### src/rtl/button_encoder_p1_if.sv
// Button-to-command bundle: raw push-button levels in, 2-bit command codes out.
// The encoder sits on the slave side; the button board / brightness FSM on the master side.
interface button_encoder_p1_if;
  logic       btn_up;
  logic       btn_down;
  logic       btn_toggle;
  logic [1:0] up;
  logic [1:0] down;
  logic [1:0] toggle;

  modport master (
    output btn_up, btn_down, btn_toggle,
    input  up, down, toggle
  );

  modport slave (
    input  btn_up, btn_down, btn_toggle,
    output up, down, toggle
  );
endinterface

### src/rtl/button_encoder_p1.sv
// Three-channel push-button conditioner: synchronise, debounce, classify press/hold,
// auto-repeat and lock out chords, producing registered 2-bit command codes.
module button_encoder_p1 #(
  parameter int DEBOUNCE_CYCLES = 500000,
  parameter int HOLD_CYCLES     = 25000000,
  parameter int REPEAT_CYCLES   = 5000000
) (
  input  logic               clock,
  input  logic               reset,
  button_encoder_p1_if.slave bus
);
  localparam int DB_W  = $clog2(DEBOUNCE_CYCLES + 1);
  localparam int TM_MAX = (HOLD_CYCLES > REPEAT_CYCLES) ? HOLD_CYCLES : REPEAT_CYCLES;
  localparam int TM_W  = $clog2(TM_MAX + 1);

  localparam logic [DB_W-1:0] DB_LIMIT   = DB_W'(DEBOUNCE_CYCLES);
  localparam logic [TM_W-1:0] HOLD_LIMIT = TM_W'(HOLD_CYCLES);
  localparam logic [TM_W-1:0] REP_LIMIT  = TM_W'(REPEAT_CYCLES);

  localparam logic [1:0] CODE_IDLE  = 2'b00;
  localparam logic [1:0] CODE_PRESS = 2'b01;
  localparam logic [1:0] CODE_HOLD  = 2'b11;

  typedef enum logic [1:0] {IDLE, PRESSED, REPEAT, LOCKED} state_t;

  logic [2:0]      raw;
  logic [2:0]      db;
  logic [2:0][1:0] code;
  logic            chord;

  // Channel order: 0 = up, 1 = down, 2 = toggle.
  assign raw   = {bus.btn_toggle, bus.btn_down, bus.btn_up};
  assign chord = (db[0] & db[1]) | (db[0] & db[2]) | (db[1] & db[2]);

  generate
    for (genvar gi = 0; gi < 3; gi++) begin : g_chan
      logic            sync1_reg;
      logic            sync2_reg;
      logic            db_reg;
      logic [DB_W-1:0] db_cnt_reg;
      state_t          state_reg;
      logic [TM_W-1:0] timer_reg;
      logic [TM_W-1:0] timer_inc;
      logic [1:0]      code_reg;

      assign timer_inc = timer_reg + TM_W'(1);
      assign db[gi]    = db_reg;
      assign code[gi]  = code_reg;

      always_ff @(posedge clock or posedge reset) begin
        if (reset) begin
          sync1_reg <= 1'b0;
          sync2_reg <= 1'b0;
        end else begin
          sync1_reg <= raw[gi];
          sync2_reg <= sync1_reg;
        end
      end

      // A level is accepted only after it has disagreed with db for DEBOUNCE_CYCLES+1 samples.
      always_ff @(posedge clock or posedge reset) begin
        if (reset) begin
          db_reg     <= 1'b0;
          db_cnt_reg <= '0;
        end else if (sync2_reg != db_reg) begin
          if (db_cnt_reg == DB_LIMIT) begin
            db_reg     <= ~db_reg;
            db_cnt_reg <= '0;
          end else begin
            db_cnt_reg <= db_cnt_reg + DB_W'(1);
          end
        end else begin
          db_cnt_reg <= '0;
        end
      end

      always_ff @(posedge clock or posedge reset) begin
        if (reset) begin
          state_reg <= IDLE;
          timer_reg <= '0;
          code_reg  <= CODE_IDLE;
        end else begin
          code_reg <= CODE_IDLE;
          // Chord lockout overrides everything, including a press rising this cycle.
          if (chord && db_reg) begin
            state_reg <= LOCKED;
            timer_reg <= '0;
          end else begin
            case (state_reg)
              IDLE: begin
                if (db_reg) begin
                  state_reg <= PRESSED;
                  timer_reg <= '0;
                  code_reg  <= CODE_PRESS;
                end
              end
              PRESSED: begin
                if (!db_reg) begin
                  state_reg <= IDLE;
                  timer_reg <= '0;
                end else if (timer_inc == HOLD_LIMIT) begin
                  state_reg <= REPEAT;
                  timer_reg <= '0;
                  code_reg  <= CODE_HOLD;
                end else begin
                  timer_reg <= timer_inc;
                end
              end
              REPEAT: begin
                if (!db_reg) begin
                  state_reg <= IDLE;
                  timer_reg <= '0;
                end else if (timer_inc == REP_LIMIT) begin
                  timer_reg <= '0;
                  code_reg  <= CODE_HOLD;
                end else begin
                  timer_reg <= timer_inc;
                end
              end
              LOCKED: begin
                if (!db_reg) begin
                  state_reg <= IDLE;
                end
              end
              default: begin
                state_reg <= IDLE;
                timer_reg <= '0;
              end
            endcase
          end
        end
      end
    end
  endgenerate

  assign bus.up     = code[0];
  assign bus.down   = code[1];
  assign bus.toggle = code[2];
endmodule
### src/flat_wrapper.sv
// flat-port wrapper written by rule: the top's interface ports become plain ports
module button_encoder_p1_flat 
#(
  parameter int DEBOUNCE_CYCLES = 500000,
  parameter int HOLD_CYCLES     = 25000000,
  parameter int REPEAT_CYCLES   = 5000000
)
  (clock, reset, bus_btn_up, bus_btn_down, bus_btn_toggle, bus_up, bus_down, bus_toggle);
  button_encoder_p1_if bus_i ();
  input  logic clock;
  input  logic reset;
  input wire logic [$bits(bus_i.btn_up)-1:0] bus_btn_up;
  input wire logic [$bits(bus_i.btn_down)-1:0] bus_btn_down;
  input wire logic [$bits(bus_i.btn_toggle)-1:0] bus_btn_toggle;
  output wire logic [$bits(bus_i.up)-1:0] bus_up;
  output wire logic [$bits(bus_i.down)-1:0] bus_down;
  output wire logic [$bits(bus_i.toggle)-1:0] bus_toggle;
  assign bus_i.btn_up = bus_btn_up;
  assign bus_i.btn_down = bus_btn_down;
  assign bus_i.btn_toggle = bus_btn_toggle;
  assign bus_up = bus_i.up;
  assign bus_down = bus_i.down;
  assign bus_toggle = bus_i.toggle;
  button_encoder_p1 #(.DEBOUNCE_CYCLES(DEBOUNCE_CYCLES), .HOLD_CYCLES(HOLD_CYCLES), .REPEAT_CYCLES(REPEAT_CYCLES)) u_core (.clock(clock), .reset(reset), .bus(bus_i));
endmodule
### config.mk
export PLATFORM = asap7
export DESIGN_NAME = button_encoder_p1_flat
export DESIGN_NICKNAME = d
export VERILOG_FILES = /design/src/rtl/button_encoder_p1_if.sv /design/src/rtl/button_encoder_p1.sv /design/src/flat_wrapper.sv
export SDC_FILE = /design/constraint.sdc
export NUM_CORES = 1
export LEC_CHECK = 0
export BUFFER_PORTS_ARGS = -buffer_cell BUFx2_ASAP7_75t_R
export CAP_MARGIN = 20
export CORE_MARGIN = 3
export CORE_UTILIZATION = 44
export CORNER = WC
export CTS_CLUSTER_SIZE = 10
export DETAILED_ROUTE_END_ITERATION = 8
export PLACE_DENSITY = 0.76
export SYNTH_ARGS = -nofsm -noshare
export SYNTH_HDL_FRONTEND = slang
export SYNTH_SLANG_ARGS = --single-unit
export TNS_END_PERCENT = 30
### constraint.sdc
# times in ps, capacitances in fF
create_clock -name clock -period 795 [get_ports clock]
set_input_delay 159 -clock clock [delete_from_list [all_inputs] [get_ports clock]]
set_output_delay 159 -clock clock [all_outputs]
set_load 5 [all_outputs]
### Word level (Yosys, flattened, before mapping)

Index checks and enable logic that the tools add are counted.

| storage, ports and cells | value |
|---|---|
| bits in registers | 153 |
| logic and storage cells | 152 |
| ROM bits | 0 |
| memories kept | 0 |
| bits of input ports | 5 |
| memory bits (writable) | 0 |
| latch bits | 0 |

| operators by class | value |
|---|---|
| multipliers | 0 |
| add/subtract/negate cells | 6 |
| reduce and logical (&&, ||, !) cells | 21 |
| shift-type cells | 0 |
| bitwise logic cells | 8 |
| multiplexer cells | 66 |
| $lt $le $gt $ge | 0 |
| div/mod/pow operators | 0 |
| equal/unequal tests | 30 |

Operator list:

| operator | number |
|---|---|
| two-way mux 25 bit | 18 |
| one-hot mux 25 bit (3 select lines) | 3 |
| two-way mux 19 bit | 6 |
| adder 25 x 1 -> 25 bit (second input constant) | 3 |
| == test 25 x 23 -> 1 bit (second input constant) | 3 |
| == test 25 bit (second input constant) | 3 |
| two-way mux 2 bit | 30 |
| adder 19 x 1 -> 19 bit (second input constant) | 3 |
| == test 19 bit (second input constant) | 3 |
| one-hot mux 2 bit (3 select lines) | 6 |
| == test 2 bit (second input constant) | 6 |
| inequality test 4 bit (second input constant) | 3 |
| AND reduction 2 bit | 6 |
| nonzero test 4 bit | 3 |
| inequality test 3 x 1 -> 1 bit (second input constant) | 3 |
| inequality test 3 bit (second input constant) | 3 |
| AND reduction 3 bit | 3 |
| == test 2 x 1 -> 1 bit (second input constant) | 3 |
| logical NOT 2 bit | 3 |
| OR reduction 2 bit | 3 |
| bitwise AND 1 bit | 3 |
| logical AND 1 bit | 3 |
| two-way mux 1 bit | 3 |
| inequality test 1 bit | 3 |
| 2 further kinds | 5 |

### Longest topological paths before layout

Gate-level depths: netlist (run 1).

| depth | value |
|---|---|
| depth in word-level cells | 6 |
| mapped depth | 12 |
| mapped depth without buffers | 9 |

### Worst setup path before layout (run 1)

No wires, ideal clock.

| timing | value |
|---|---|
| kind | register to register |
| start | reg u_core.g_chan[0].timer_reg[12] |
| end | reg u_core.g_chan[0].timer_reg[6] |
| buffers on the path | 3 |
| period minus slack after synthesis | 713.8 ps |
| stages on the path, launching flop included | 12 |
| data required time | 784.4 ps |
| path slack | 81.2 ps |
| arrival | 703.2 ps |
| library setup time | 10.6 ps |
| cells stage by stage | DFFASRHQNx1 > OR4x1 > BUFx6f > OR4x1 > OR4x1 > XNOR2x1 > OR5x1 > OA211x2 > OA21x2 > BUFx6f > OA211x2 > BUFx6f |

| on the way | value |
|---|---|
| word-level cells in the longest chain between the ends | 6 |
| elaborated cells on any way between the ends | 9 |

RTL lines:

| item | RTL line | RTL |
|---|---|---|
| start: declaration | button_encoder_p1.sv:42 | `logic [TM_W-1:0] timer_reg;` |
| start signal: assignment | button_encoder_p1.sv:106 | `timer_reg <= timer_inc;` |
| start signal: assignment | button_encoder_p1.sv:117 | `timer_reg <= timer_inc;` |
| adder 25 x 1 -> 25 bit * | button_encoder_p1.sv:46 | `assign timer_inc = timer_reg + TM_W'(1);` |
| == test 25 x 23 -> 1 bit / == test 25 bit (equally long branches) | button_encoder_p1.sv:113, button_encoder_p1.sv:101 |  |
| two-way mux 25 bit (on tied branches) | button_encoder_p1.sv:113, button_encoder_p1.sv:101 |  |
| two-way mux 25 bit (on tied branches) | button_encoder_p1.sv:110, button_encoder_p1.sv:98 |  |
| one-hot mux 25 bit (3 select lines) * | button_encoder_p1.sv:89 | `case (state_reg)` |
| two-way mux 25 bit * | button_encoder_p1.sv:85 | `if (chord && db_reg) begin` |

Every way passes the cells marked *; elsewhere a longest branch is shown, timed or not.
A chain may end at the register's enable or synchronous reset.

### Worst setup path after layout (run 1)

| timing | value |
|---|---|
| start | reg u_core.g_chan[2].timer_reg[6] |
| end | reg u_core.g_chan[2].timer_reg[7] |

| on the way | value |
|---|---|
| word-level cells in the longest chain between the ends | 6 |
| elaborated cells on any way between the ends | 9 |

RTL lines:

| item | RTL line |
|---|---|
| start: declaration | button_encoder_p1.sv:42 |
| start signal: assignment | button_encoder_p1.sv:106 |
| start signal: assignment | button_encoder_p1.sv:117 |
| adder 25 x 1 -> 25 bit * | button_encoder_p1.sv:46 |
| == test 25 x 23 -> 1 bit / == test 25 bit (equally long branches) | button_encoder_p1.sv:113, button_encoder_p1.sv:101 |
| two-way mux 25 bit (on tied branches) | button_encoder_p1.sv:113, button_encoder_p1.sv:101 |
| two-way mux 25 bit (on tied branches) | button_encoder_p1.sv:110, button_encoder_p1.sv:98 |
| one-hot mux 25 bit (3 select lines) * | button_encoder_p1.sv:89 |
| two-way mux 25 bit * | button_encoder_p1.sv:85 |

Marks and branches as above.

==> results.json, run 1 <==
{
  "nFillCells": 1462,
  "ant_nets": 0,
  "rsz0062_at_grt": "no",
  "io_pins": 11,
  "place.gp.congestion": 0.549,
  "viasPerCell": 7.24,
  "fp-row-count": 63,
  "cp-start-kind": "flop",
  "synth_top_area_share_pct": 44.2,
  "portBuffers": 10,
  "seqCellArea_um2": 58.0,
  "hold_violations": 0,
  "grtUsageTotal_pct": 4.93,
  "drt-total-wl_um": 2180,
  "cts_max_path_buffers": 2,
  "cts_sinks": 153,
  "grt_overflow_total": 0,
  "relSlewSlack_pct": 23.2,
  "worstHoldPathCells": 1,
  "final_max_slew_viol_count": 0,
  "p_leak_nw": 1530,
  "tightest_slew_ps": 246,
  "dpl.hpwl_um": 1550,
  "slowest_stage": "DFFASRHQNx1",
  "cp.arrival_ps": 869,
  "vias": 8791,
  "clock_latency_ps": 128,
  "die_area_um2": 541,
  "vdd_drop_max_v": 0.00113,
  "coreArea_um2": 293,
  "postCtsSetupRepairBufs": 0,
  "crit_path_end_kind": "flop",
  "tns_ps": 0,
  "drc": 0,
  "multiInputGateArea_um2": 65.0,
  "hold_end": "u_core.g_chan[1].sync1_reg$_DFF_PP0_",
  "largest_reg_flops": 75,
  "cts_hold_repair.buffers": 0,
  "skew_ps": 10.0,
  "grt_pass1_vias": 7916,
  "grt_max_degree": 93,
  "die_w_um": 23.3,
  "cts_resized": 0,
  "critPathMaxFanout": 17,
  "synthDistinctLibCells": 40,
  "tritoncts": "built",
  "die_h_um": 23.3,
  "final_area_um2": 146,
  "drt_iter0_markers": 226,
  "synthToLayoutAreaGrowth_pct": 11.0,
  "num_antenna_cells": 0,
  "nNetsFinal": 1080,
  "status": "finished clean",
  "cts_root_buf": "BUFx4",
  "netlist_top_cells_area": "DFFASRHQNx1 44%, AND3x1 4.7%, NAND2x1 4.1%",
  "placed_area_um2": 141,
  "syn_area_per_cell_um2": 0.144,
  "synth_ff_type": "DFFASRHQNx1",
  "yosysSeqAreaShare_pct": 44.2,
  "dr.pass1.iters": 4,
  "setup_violations": 0,
  "holdCritPathClass": "input pin to flop",
  "synth_area_um2": 131,
  "critPathRequiredTime_ps": 910,
  "layout_common_cells": "153 x DFFASRHQNx1, 153 x TIEHIx1, 90 x INVx1",
  "fin_crit_sh_pct": 94.9,
  "crit_chain": "OR4x1, OR4x1, BUFx2, OA21x2, AO21x1, OR5x1, AOI22x1, OA21x2, BUFx2, AOI21x1, AO21x1",
  "reg2reg_to": "u_core.g_chan[2].timer_reg[7]$_DFFE_PP0P_",
  "finalCriticalPeriod_ps": 754,
  "avgRoutedWirePerCell_um": 1.79,
  "powerDensity_nw_per_um2": 1880,
  "yosysTopAreaCell": "DFFASRHQNx1",
  "r2r_start": "u_core.g_chan[2].timer_reg[6]$_DFFE_PP0P_",
  "rrSetupSlack_ps": 41,
  "critPathKind": "flop to flop",
  "drive_gt1_share_pct": 22.1,
  "ys_warn_count": 1,
  "path_clk_slew_ps": 28,
  "cts.htree.levels": 4,
  "max_stage_delay_ps": 115,
  "cap_violations": 0,
  "synth_cells": 909,
  "cts_buffers": 17,
  "start_util_pct": 44.7,
  "reg2regPathDepth": 11,
  "hold_start": "bus_btn_down",
  "grt_first_pass_wirelength_um": 3650,
  "synth_seq_cells": 153,
  "timing.fmax_mhz": 1330,
  "async_flop_share_pct": 100
}
## per-layer routing
metal  track usage (%)  up-vias  wire, um
M1                   -     3373         -
M2                11.7     5052       902
M3                9.84      348      1100
M4                1.34       18       152
M5               0.975        0        22
M6                   0        0         0
M7                   0        -         0
## synth_stat cells, types with 2 or more instances
cell         number
AND2x2           21
AND3x1           71
AND4x1           17
AND4x2            4
AND5x1            7
AO21x1           48
AO221x1           3
AO22x1            5
AO22x2            8
AO32x1            8
AOI21x1          13
AOI22x1           2
BUFx2            30
BUFx3            11
BUFx6f            5
DFFASRHQNx1     153
INVx1            91
NAND2x1          61
NAND3x1           2
NOR2x1           37
NOR3x1           10
OA211x2           8
OA21x2           34
OA31x2            2
OAI21x1          33
OAI22x1          14
OR2x2            39
OR3x1            57
OR4x1            39
OR5x1            23
XNOR2x1           2
XNOR2x2          25
XOR2x2           19
## worst max path at each step
stage / startpoint / to / slack (ps) / cells after the start
global placement: u_core.g_chan[2].timer_reg[6]$_DFFE_PP0P_ / u_core.g_chan[2].timer_reg[0]$_DFFE_PP0P_ / 65 / 11
CTS: u_core.g_chan[2].timer_reg[6]$_DFFE_PP0P_ / u_core.g_chan[2].timer_reg[7]$_DFFE_PP0P_ / 47 / 11
detailed placement: u_core.g_chan[2].timer_reg[6]$_DFFE_PP0P_ / u_core.g_chan[2].timer_reg[0]$_DFFE_PP0P_ / 52 / 11
floorplan: u_core.g_chan[0].timer_reg[12]$_DFFE_PP0P_ / u_core.g_chan[0].timer_reg[6]$_DFFE_PP0P_ / 81 / 11
global route: u_core.g_chan[2].timer_reg[6]$_DFFE_PP0P_ / u_core.g_chan[2].timer_reg[7]$_DFFE_PP0P_ / 24 / 11
finish: u_core.g_chan[2].timer_reg[6]$_DFFE_PP0P_ / u_core.g_chan[2].timer_reg[7]$_DFFE_PP0P_ / 41 / 11
## metrics by stage
step                hold slack (ps)  setup slack [ps]  instances  power [mW]  util (%)
floorplan                      67.2              81.2       1061       0.116         -
global placement               68.4              65.0       1182       0.118      48.0
detailed placement             70.1              52.2       1182       0.118      48.0
CTS                            28.3              46.7       1214       0.275      49.7
global route                   23.9              23.9       1214       0.283      49.7
finish                         33.3              40.9       1214       0.273      49.7
## critical path, delay by kind of cell (launching register included)
family | cells | cell delay [ps]
AOI/OAI and AO/OA | 6 | 231
DFF | 1 | 115
and+or+nand+nor | 3 | 271
buffers and inverters | 2 | 120
## cells by family after synthesis
family / Yosys count / share of synthesized area [%]
flip-flops: 153 / 44.2
other: 1 / 0.0334
buffers and inverters: 138 / 6.19
AND/OR/NAND/NOR: 391 / 28.3
XOR/XNOR: 46 / 5.65
AO/OA/AOI/OAI: 180 / 15.6
## layout make-up
type                            count  share of cell area, %
Clock inverter                     12                  0.771
Multi-Input combinational cell    617                   44.6
Sequential cell                   153                   39.8
Tie cell                          153                   4.60
Timing Repair Buffer               42                   2.22
Inverter                           91                   2.78
Tap cell                          126                   2.52
Clock buffer                       20                   2.62
## where the power goes
part	switching, mW	internal (mW)	total, mW
combinational	0.00927	0.00261	0.0130
sequential	0.00155	0.101	0.102
clock	0.0732	0.0843	0.158
No activity file was read; power rests on OpenSTA's default activity.
==> inputs of run 2 (changes only) <==
CORE_UTILIZATION = 40   (was 44)
PLACE_DENSITY = 0.71   (was 0.76)
clock period = 675 ps   (was 795 ps; I/O delays follow)
==> results.json, run 2 (synthesized netlist as in run 1, its figures left out) <==
{
  "tritoncts": "built",
  "critPathKind": "flop to flop",
  "grt_max_degree": 88,
  "setup_violations": 2,
  "fin_ws_ps": -2.29,
  "largest_reg_flops": 75,
  "grt_first_pass_wirelength_um": 3820,
  "rsz0062_at_grt": "yes",
  "viasPerCell": 7.04,
  "synthToLayoutAreaGrowth_pct": 17.6,
  "drt_iter0_markers": 184,
  "cts_buffers": 17,
  "die_h_um": 24.1,
  "clock_latency_ps": 127,
  "fin_crit_sh_pct": 100,
  "start_util_pct": 40.8,
  "crit_top_cell": "OR5x1",
  "io_pins": 11,
  "vias": 9298,
  "cp-start-kind": "flop",
  "portBuffers": 10,
  "grt_pass1_vias": 8325,
  "drc": 0,
  "drt-total-wl_um": 2330,
  "drive_gt1_share_pct": 28.7,
  "coreArea_um2": 321,
  "relSlewSlack_pct": 1.81,
  "timing.fmax_mhz": 1480,
  "cp_num_buf_inv": 2,
  "reg2reg_to": "u_core.g_chan[0].timer_reg[3]$_DFFE_PP0P_",
  "crit_start": "u_core.g_chan[0].timer_reg[10]$_DFFE_PP0P_",
  "r2r_start": "u_core.g_chan[0].timer_reg[10]$_DFFE_PP0P_",
  "slowest_stage": "DFFASRHQNx1",
  "fin_util_pct": 48.0,
  "vdd_drop_max_v": 0.00124,
  "finalCriticalPeriod_ps": 677,
  "cap_violations": 0,
  "tightest_slew_ps": 314,
  "critPathRequiredTime_ps": 790,
  "hold_end": "u_core.g_chan[2].sync1_reg$_DFF_PP0_",
  "path_clk_slew_ps": 26,
  "fp-row-count": 66,
  "ant_nets": 0,
  "crit_path_end_kind": "flop",
  "grtUsageTotal_pct": 4.76,
  "grt_overflow_total": 0,
  "multiInputGateArea_um2": 65.1,
  "seqCellArea_um2": 58.0,
  "cts_root_buf": "BUFx4",
  "die_area_um2": 581,
  "dpl.hpwl_um": 1680,
  "layout_common_cells": "153 x DFFASRHQNx1, 153 x TIEHIx1, 128 x BUFx2",
  "worstHoldPathCells": 1,
  "cp.arrival_ps": 792,
  "avgRoutedWirePerCell_um": 1.76,
  "place_ws_ps": -2.10,
  "final_area_um2": 154,
  "critPathMaxFanout": 18,
  "cts.htree.levels": 4,
  "violations": "setup timing",
  "final_max_slew_viol_count": 0,
  "max_stage_delay_ps": 96,
  "crit_family": "simple AND/OR/NAND/NOR gates",
  "crit_chain": "OR5x1, OR3x1, BUFx6f, OA21x2, OR5x1, OR5x1, AND3x1, OA21x2, BUFx6f, AND4x2, AO21x1",
  "skew_ps": 8.97,
  "holdCritPathClass": "input pin to flop",
  "powerDensity_nw_per_um2": 2170,
  "nFillCells": 1523,
  "dr.pass1.iters": 4,
  "num_antenna_cells": 0,
  "total_power_uw": 335,
  "reg2regPathDepth": 11,
  "placed_area_um2": 147,
  "status": "complete, but fails checks",
  "rrSetupSlack_ps": -2,
  "die_w_um": 24.1,
  "nNetsFinal": 1181,
  "p_leak_nw": 1720,
  "cts_max_path_buffers": 2,
  "hold_start": "bus_btn_toggle",
  "cts_sinks": 153,
  "hold_violations": 0,
  "tns_ps": -4.03,
  "place.gp.congestion": 0.555
}
-- run 2: worst max path at each step --
stage          slack [ps]                                         end  depth (start not counted)
2_1_floorplan         -39   u_core.g_chan[0].timer_reg[6]$_DFFE_PP0P_                         11
3_3_place_gp            4  u_core.g_chan[0].timer_reg[11]$_DFFE_PP0P_                         11
3_5_place_dp           -2  u_core.g_chan[0].timer_reg[11]$_DFFE_PP0P_                         11
4_1_cts             0.004   u_core.g_chan[2].state_reg[1]$_DFFE_PP0P_                          9
5_1_grt               -14   u_core.g_chan[0].timer_reg[3]$_DFFE_PP0P_                         11
6_report               -2   u_core.g_chan[0].timer_reg[3]$_DFFE_PP0P_                         11
-- run 2: power by group --
| part | switching, mW | internal [mW] |
|---|---|---|
| logic | 0.0124 | 0.00413 |
| registers | 0.000758 | 0.118 |
| clock network | 0.0866 | 0.111 |
| total | 0.0997 | 0.233 |
-- run 2: timing repair --
item,4_1_cts,5_1_grt
hold endpoints to repair,0,2
setup endpoints to repair,7,31
hold buffers,0,2
pin swaps,1,4
gates resized for setup,0,4
cloned,0,1
setup buffers,1,11
-- run 2: cell type report --
class | count | area share, %
Clock inverter | 10 | 0.766
Tap cell | 132 | 2.50
Timing Repair Buffer | 142 | 7.13
Sequential cell | 153 | 37.6
Clock buffer | 22 | 2.81
Tie cell | 153 | 4.34
Multi-Input combinational cell | 618 | 42.2
Inverter | 91 | 2.63
-- run 2: per-layer routing --
metal | wire (um) | track usage, % | vias to the layer above
M7 | 0 | 0 | -
M6 | 0 | 0 | 0
M5 | 23 | 0.846 | 0
M4 | 175 | 1.26 | 28
M3 | 1190 | 9.72 | 385
M2 | 938 | 11.2 | 5307
M1 | - | - | 3578
-- run 2: per-stage QoR --
stage / hold WS [ps] / std cells
4_1_cts: 3.91 / 1307
6_report: 8.56 / 1321
3_3_place_gp: 67.8 / 1274
3_5_place_dp: 68.7 / 1274
2_1_floorplan: 67.2 / 1061
5_1_grt: 0.262 / 1321
==> inputs of run 3 (changes only) <==
==> constraint.sdc (replaced) <==
# times in ps, capacitances in fF
create_clock -name clock -period 675 [get_ports clock]
set_input_delay 101.25 -clock clock [delete_from_list [all_inputs] [get_ports clock]]
set_output_delay 101.25 -clock clock [all_outputs]
set_load 5 [all_outputs]
==> results.json, run 3 (synthesized netlist as in run 1, its figures left out) <==
{
  "status": "complete, but fails checks",
  "violations": "setup timing",
  "grt_first_pass_wirelength_um": 3850,
  "cp-start-kind": "flop",
  "holdCritPathClass": "input pin to async pin",
  "clock_latency_ps": 125,
  "hold_violations": 0,
  "layout_common_cells": "153 x DFFASRHQNx1, 153 x TIEHIx1, 125 x BUFx2",
  "drc": 0,
  "dr.pass1.iters": 4,
  "io_pins": 11,
  "placed_area_um2": 148,
  "crit_path_end_kind": "flop",
  "cap_violations": 0,
  "cts_max_path_buffers": 2,
  "powerDensity_nw_per_um2": 2160,
  "ant_nets": 0,
  "relSlewSlack_pct": 29.1,
  "timing.fmax_mhz": 1470,
  "final_area_um2": 154,
  "cts_root_buf": "BUFx4",
  "drt-total-wl_um": 2310,
  "num_antenna_cells": 0,
  "critPathRequiredTime_ps": 790,
  "cp.arrival_ps": 793,
  "nNetsFinal": 1179,
  "viasPerCell": 7.04,
  "grt_max_degree": 69,
  "place_ws_ps": -3.63,
  "die_h_um": 24.1,
  "grt_pass1_vias": 8441,
  "tritoncts": "built",
  "place.gp.congestion": 0.534,
  "place_inst": 1275,
  "cts_sinks": 153,
  "fp-row-count": 66,
  "coreArea_um2": 321,
  "grt_overflow_total": 0,
  "die_w_um": 24.1,
  "cts.htree.levels": 4,
  "start_util_pct": 40.8,
  "tightest_slew_ps": 227,
  "instances_no_fill": 1318,
  "critPathMaxFanout": 16,
  "cts_buffers": 17,
  "setup_violations": 7,
  "rrSetupSlack_ps": -3,
  "dpl.hpwl_um": 1640,
  "fin_crit_sh_pct": 100,
  "p_leak_nw": 1720,
  "synthToLayoutAreaGrowth_pct": 17.3,
  "grtUsageTotal_pct": 4.74,
  "skew_ps": 8.89,
  "largest_reg_flops": 75,
  "vias": 9281,
  "avgRoutedWirePerCell_um": 1.75,
  "rsz0062_at_grt": "yes",
  "critPathKind": "flop to flop",
  "path_clk_slew_ps": 24,
  "vdd_drop_max_v": 0.00132,
  "die_area_um2": 581,
  "drt_iter0_markers": 287,
  "portBuffers": 10,
  "total_power_uw": 333,
  "fin_ws_ps": -3.17,
  "drive_gt1_share_pct": 28.5,
  "finalCriticalPeriod_ps": 678,
  "final_max_slew_viol_count": 0,
  "tns_ps": -8.61
}
## run 3: final timing paths
check                                                     startpoint                                          to  depth (start not counted)
setup / recovery           u_core.g_chan[0].timer_reg[8]$_DFFE_PP0P_   u_core.g_chan[0].timer_reg[9]$_DFFE_PP0P_                         11
hold / removal                                                 reset  u_core.g_chan[1].timer_reg[15]$_DFFE_PP0P_                          3
setup reg to reg           u_core.g_chan[0].timer_reg[8]$_DFFE_PP0P_   u_core.g_chan[0].timer_reg[9]$_DFFE_PP0P_                         11
hold reg to reg                 u_core.g_chan[1].sync1_reg$_DFF_PP0_        u_core.g_chan[1].sync2_reg$_DFF_PP0_                          1
max in group asynchronous                                      reset   u_core.g_chan[2].db_cnt_reg[13]$_DFF_PP0_                          4
min in group clock                                    bus_btn_toggle        u_core.g_chan[2].sync1_reg$_DFF_PP0_                          3
## run 3: timing repair
item / in CTS / in global routing
setup buffers: 3 / 0
pin swaps: 4 / 7
gates resized for setup: 0 / 2
hold endpoints to repair: 26 / 0
hold buffers: 7 / 0
cloned: 0 / 2
endpoints found under the setup margin: 15 / 28
## run 3: layout make-up
cell class                      instances  area [um2]
Multi-Input combinational cell        619        65.2
Clock inverter                          7       0.685
Clock buffer                           24        4.55
Sequential cell                       153        58.0
Timing Repair Buffer                  139        10.9
Tap cell                              132        3.85
Fill cell                            1549         168
Tie cell                              153        6.69
Inverter                               91        4.05
## run 3: per-layer routing
metal	GRT usage [%]	wire length (um)	vias to the layer above
M7	0	0	-
M3	9.65	1170	421
M2	11.3	953	5263
M4	1.29	168	22
M5	0.751	19	0
M1	-	-	3575
M6	0	0	0
## run 3: power breakdown
| group | internal, mW | total, mW | switching (mW) | leakage [nW] |
|---|---|---|---|---|
| clock network | 0.113 | 0.195 | 0.0825 | 104 |
| registers | 0.118 | 0.120 | 0.000769 | 280 |
| logic | 0.00436 | 0.0181 | 0.0124 | 1330 |
| total | 0.236 | 0.333 | 0.0956 | 1720 |
## run 3: through the flow
stage / hold slack [ps] / utilization (%)
after floorplan: 67.2 / -
after global placement: 68.2 / 45.9
after detailed placement: 68.2 / 45.9
after CTS: 16.0 / 47.8
after global routing: 11.6 / 47.9
final: 18.8 / 47.9
## run 3: critical path, stage by stage (launching register included)
cell and delay (ps):
DFFASRHQNx1 96, OR5x1 81, OR3x1 66, BUFx6f 39, OA21x2 40, OR5x1 81, OR5x1 68, AND3x1 34
OA21x2 51, BUFx6f 41, AO21x1 35, AO21x1 32
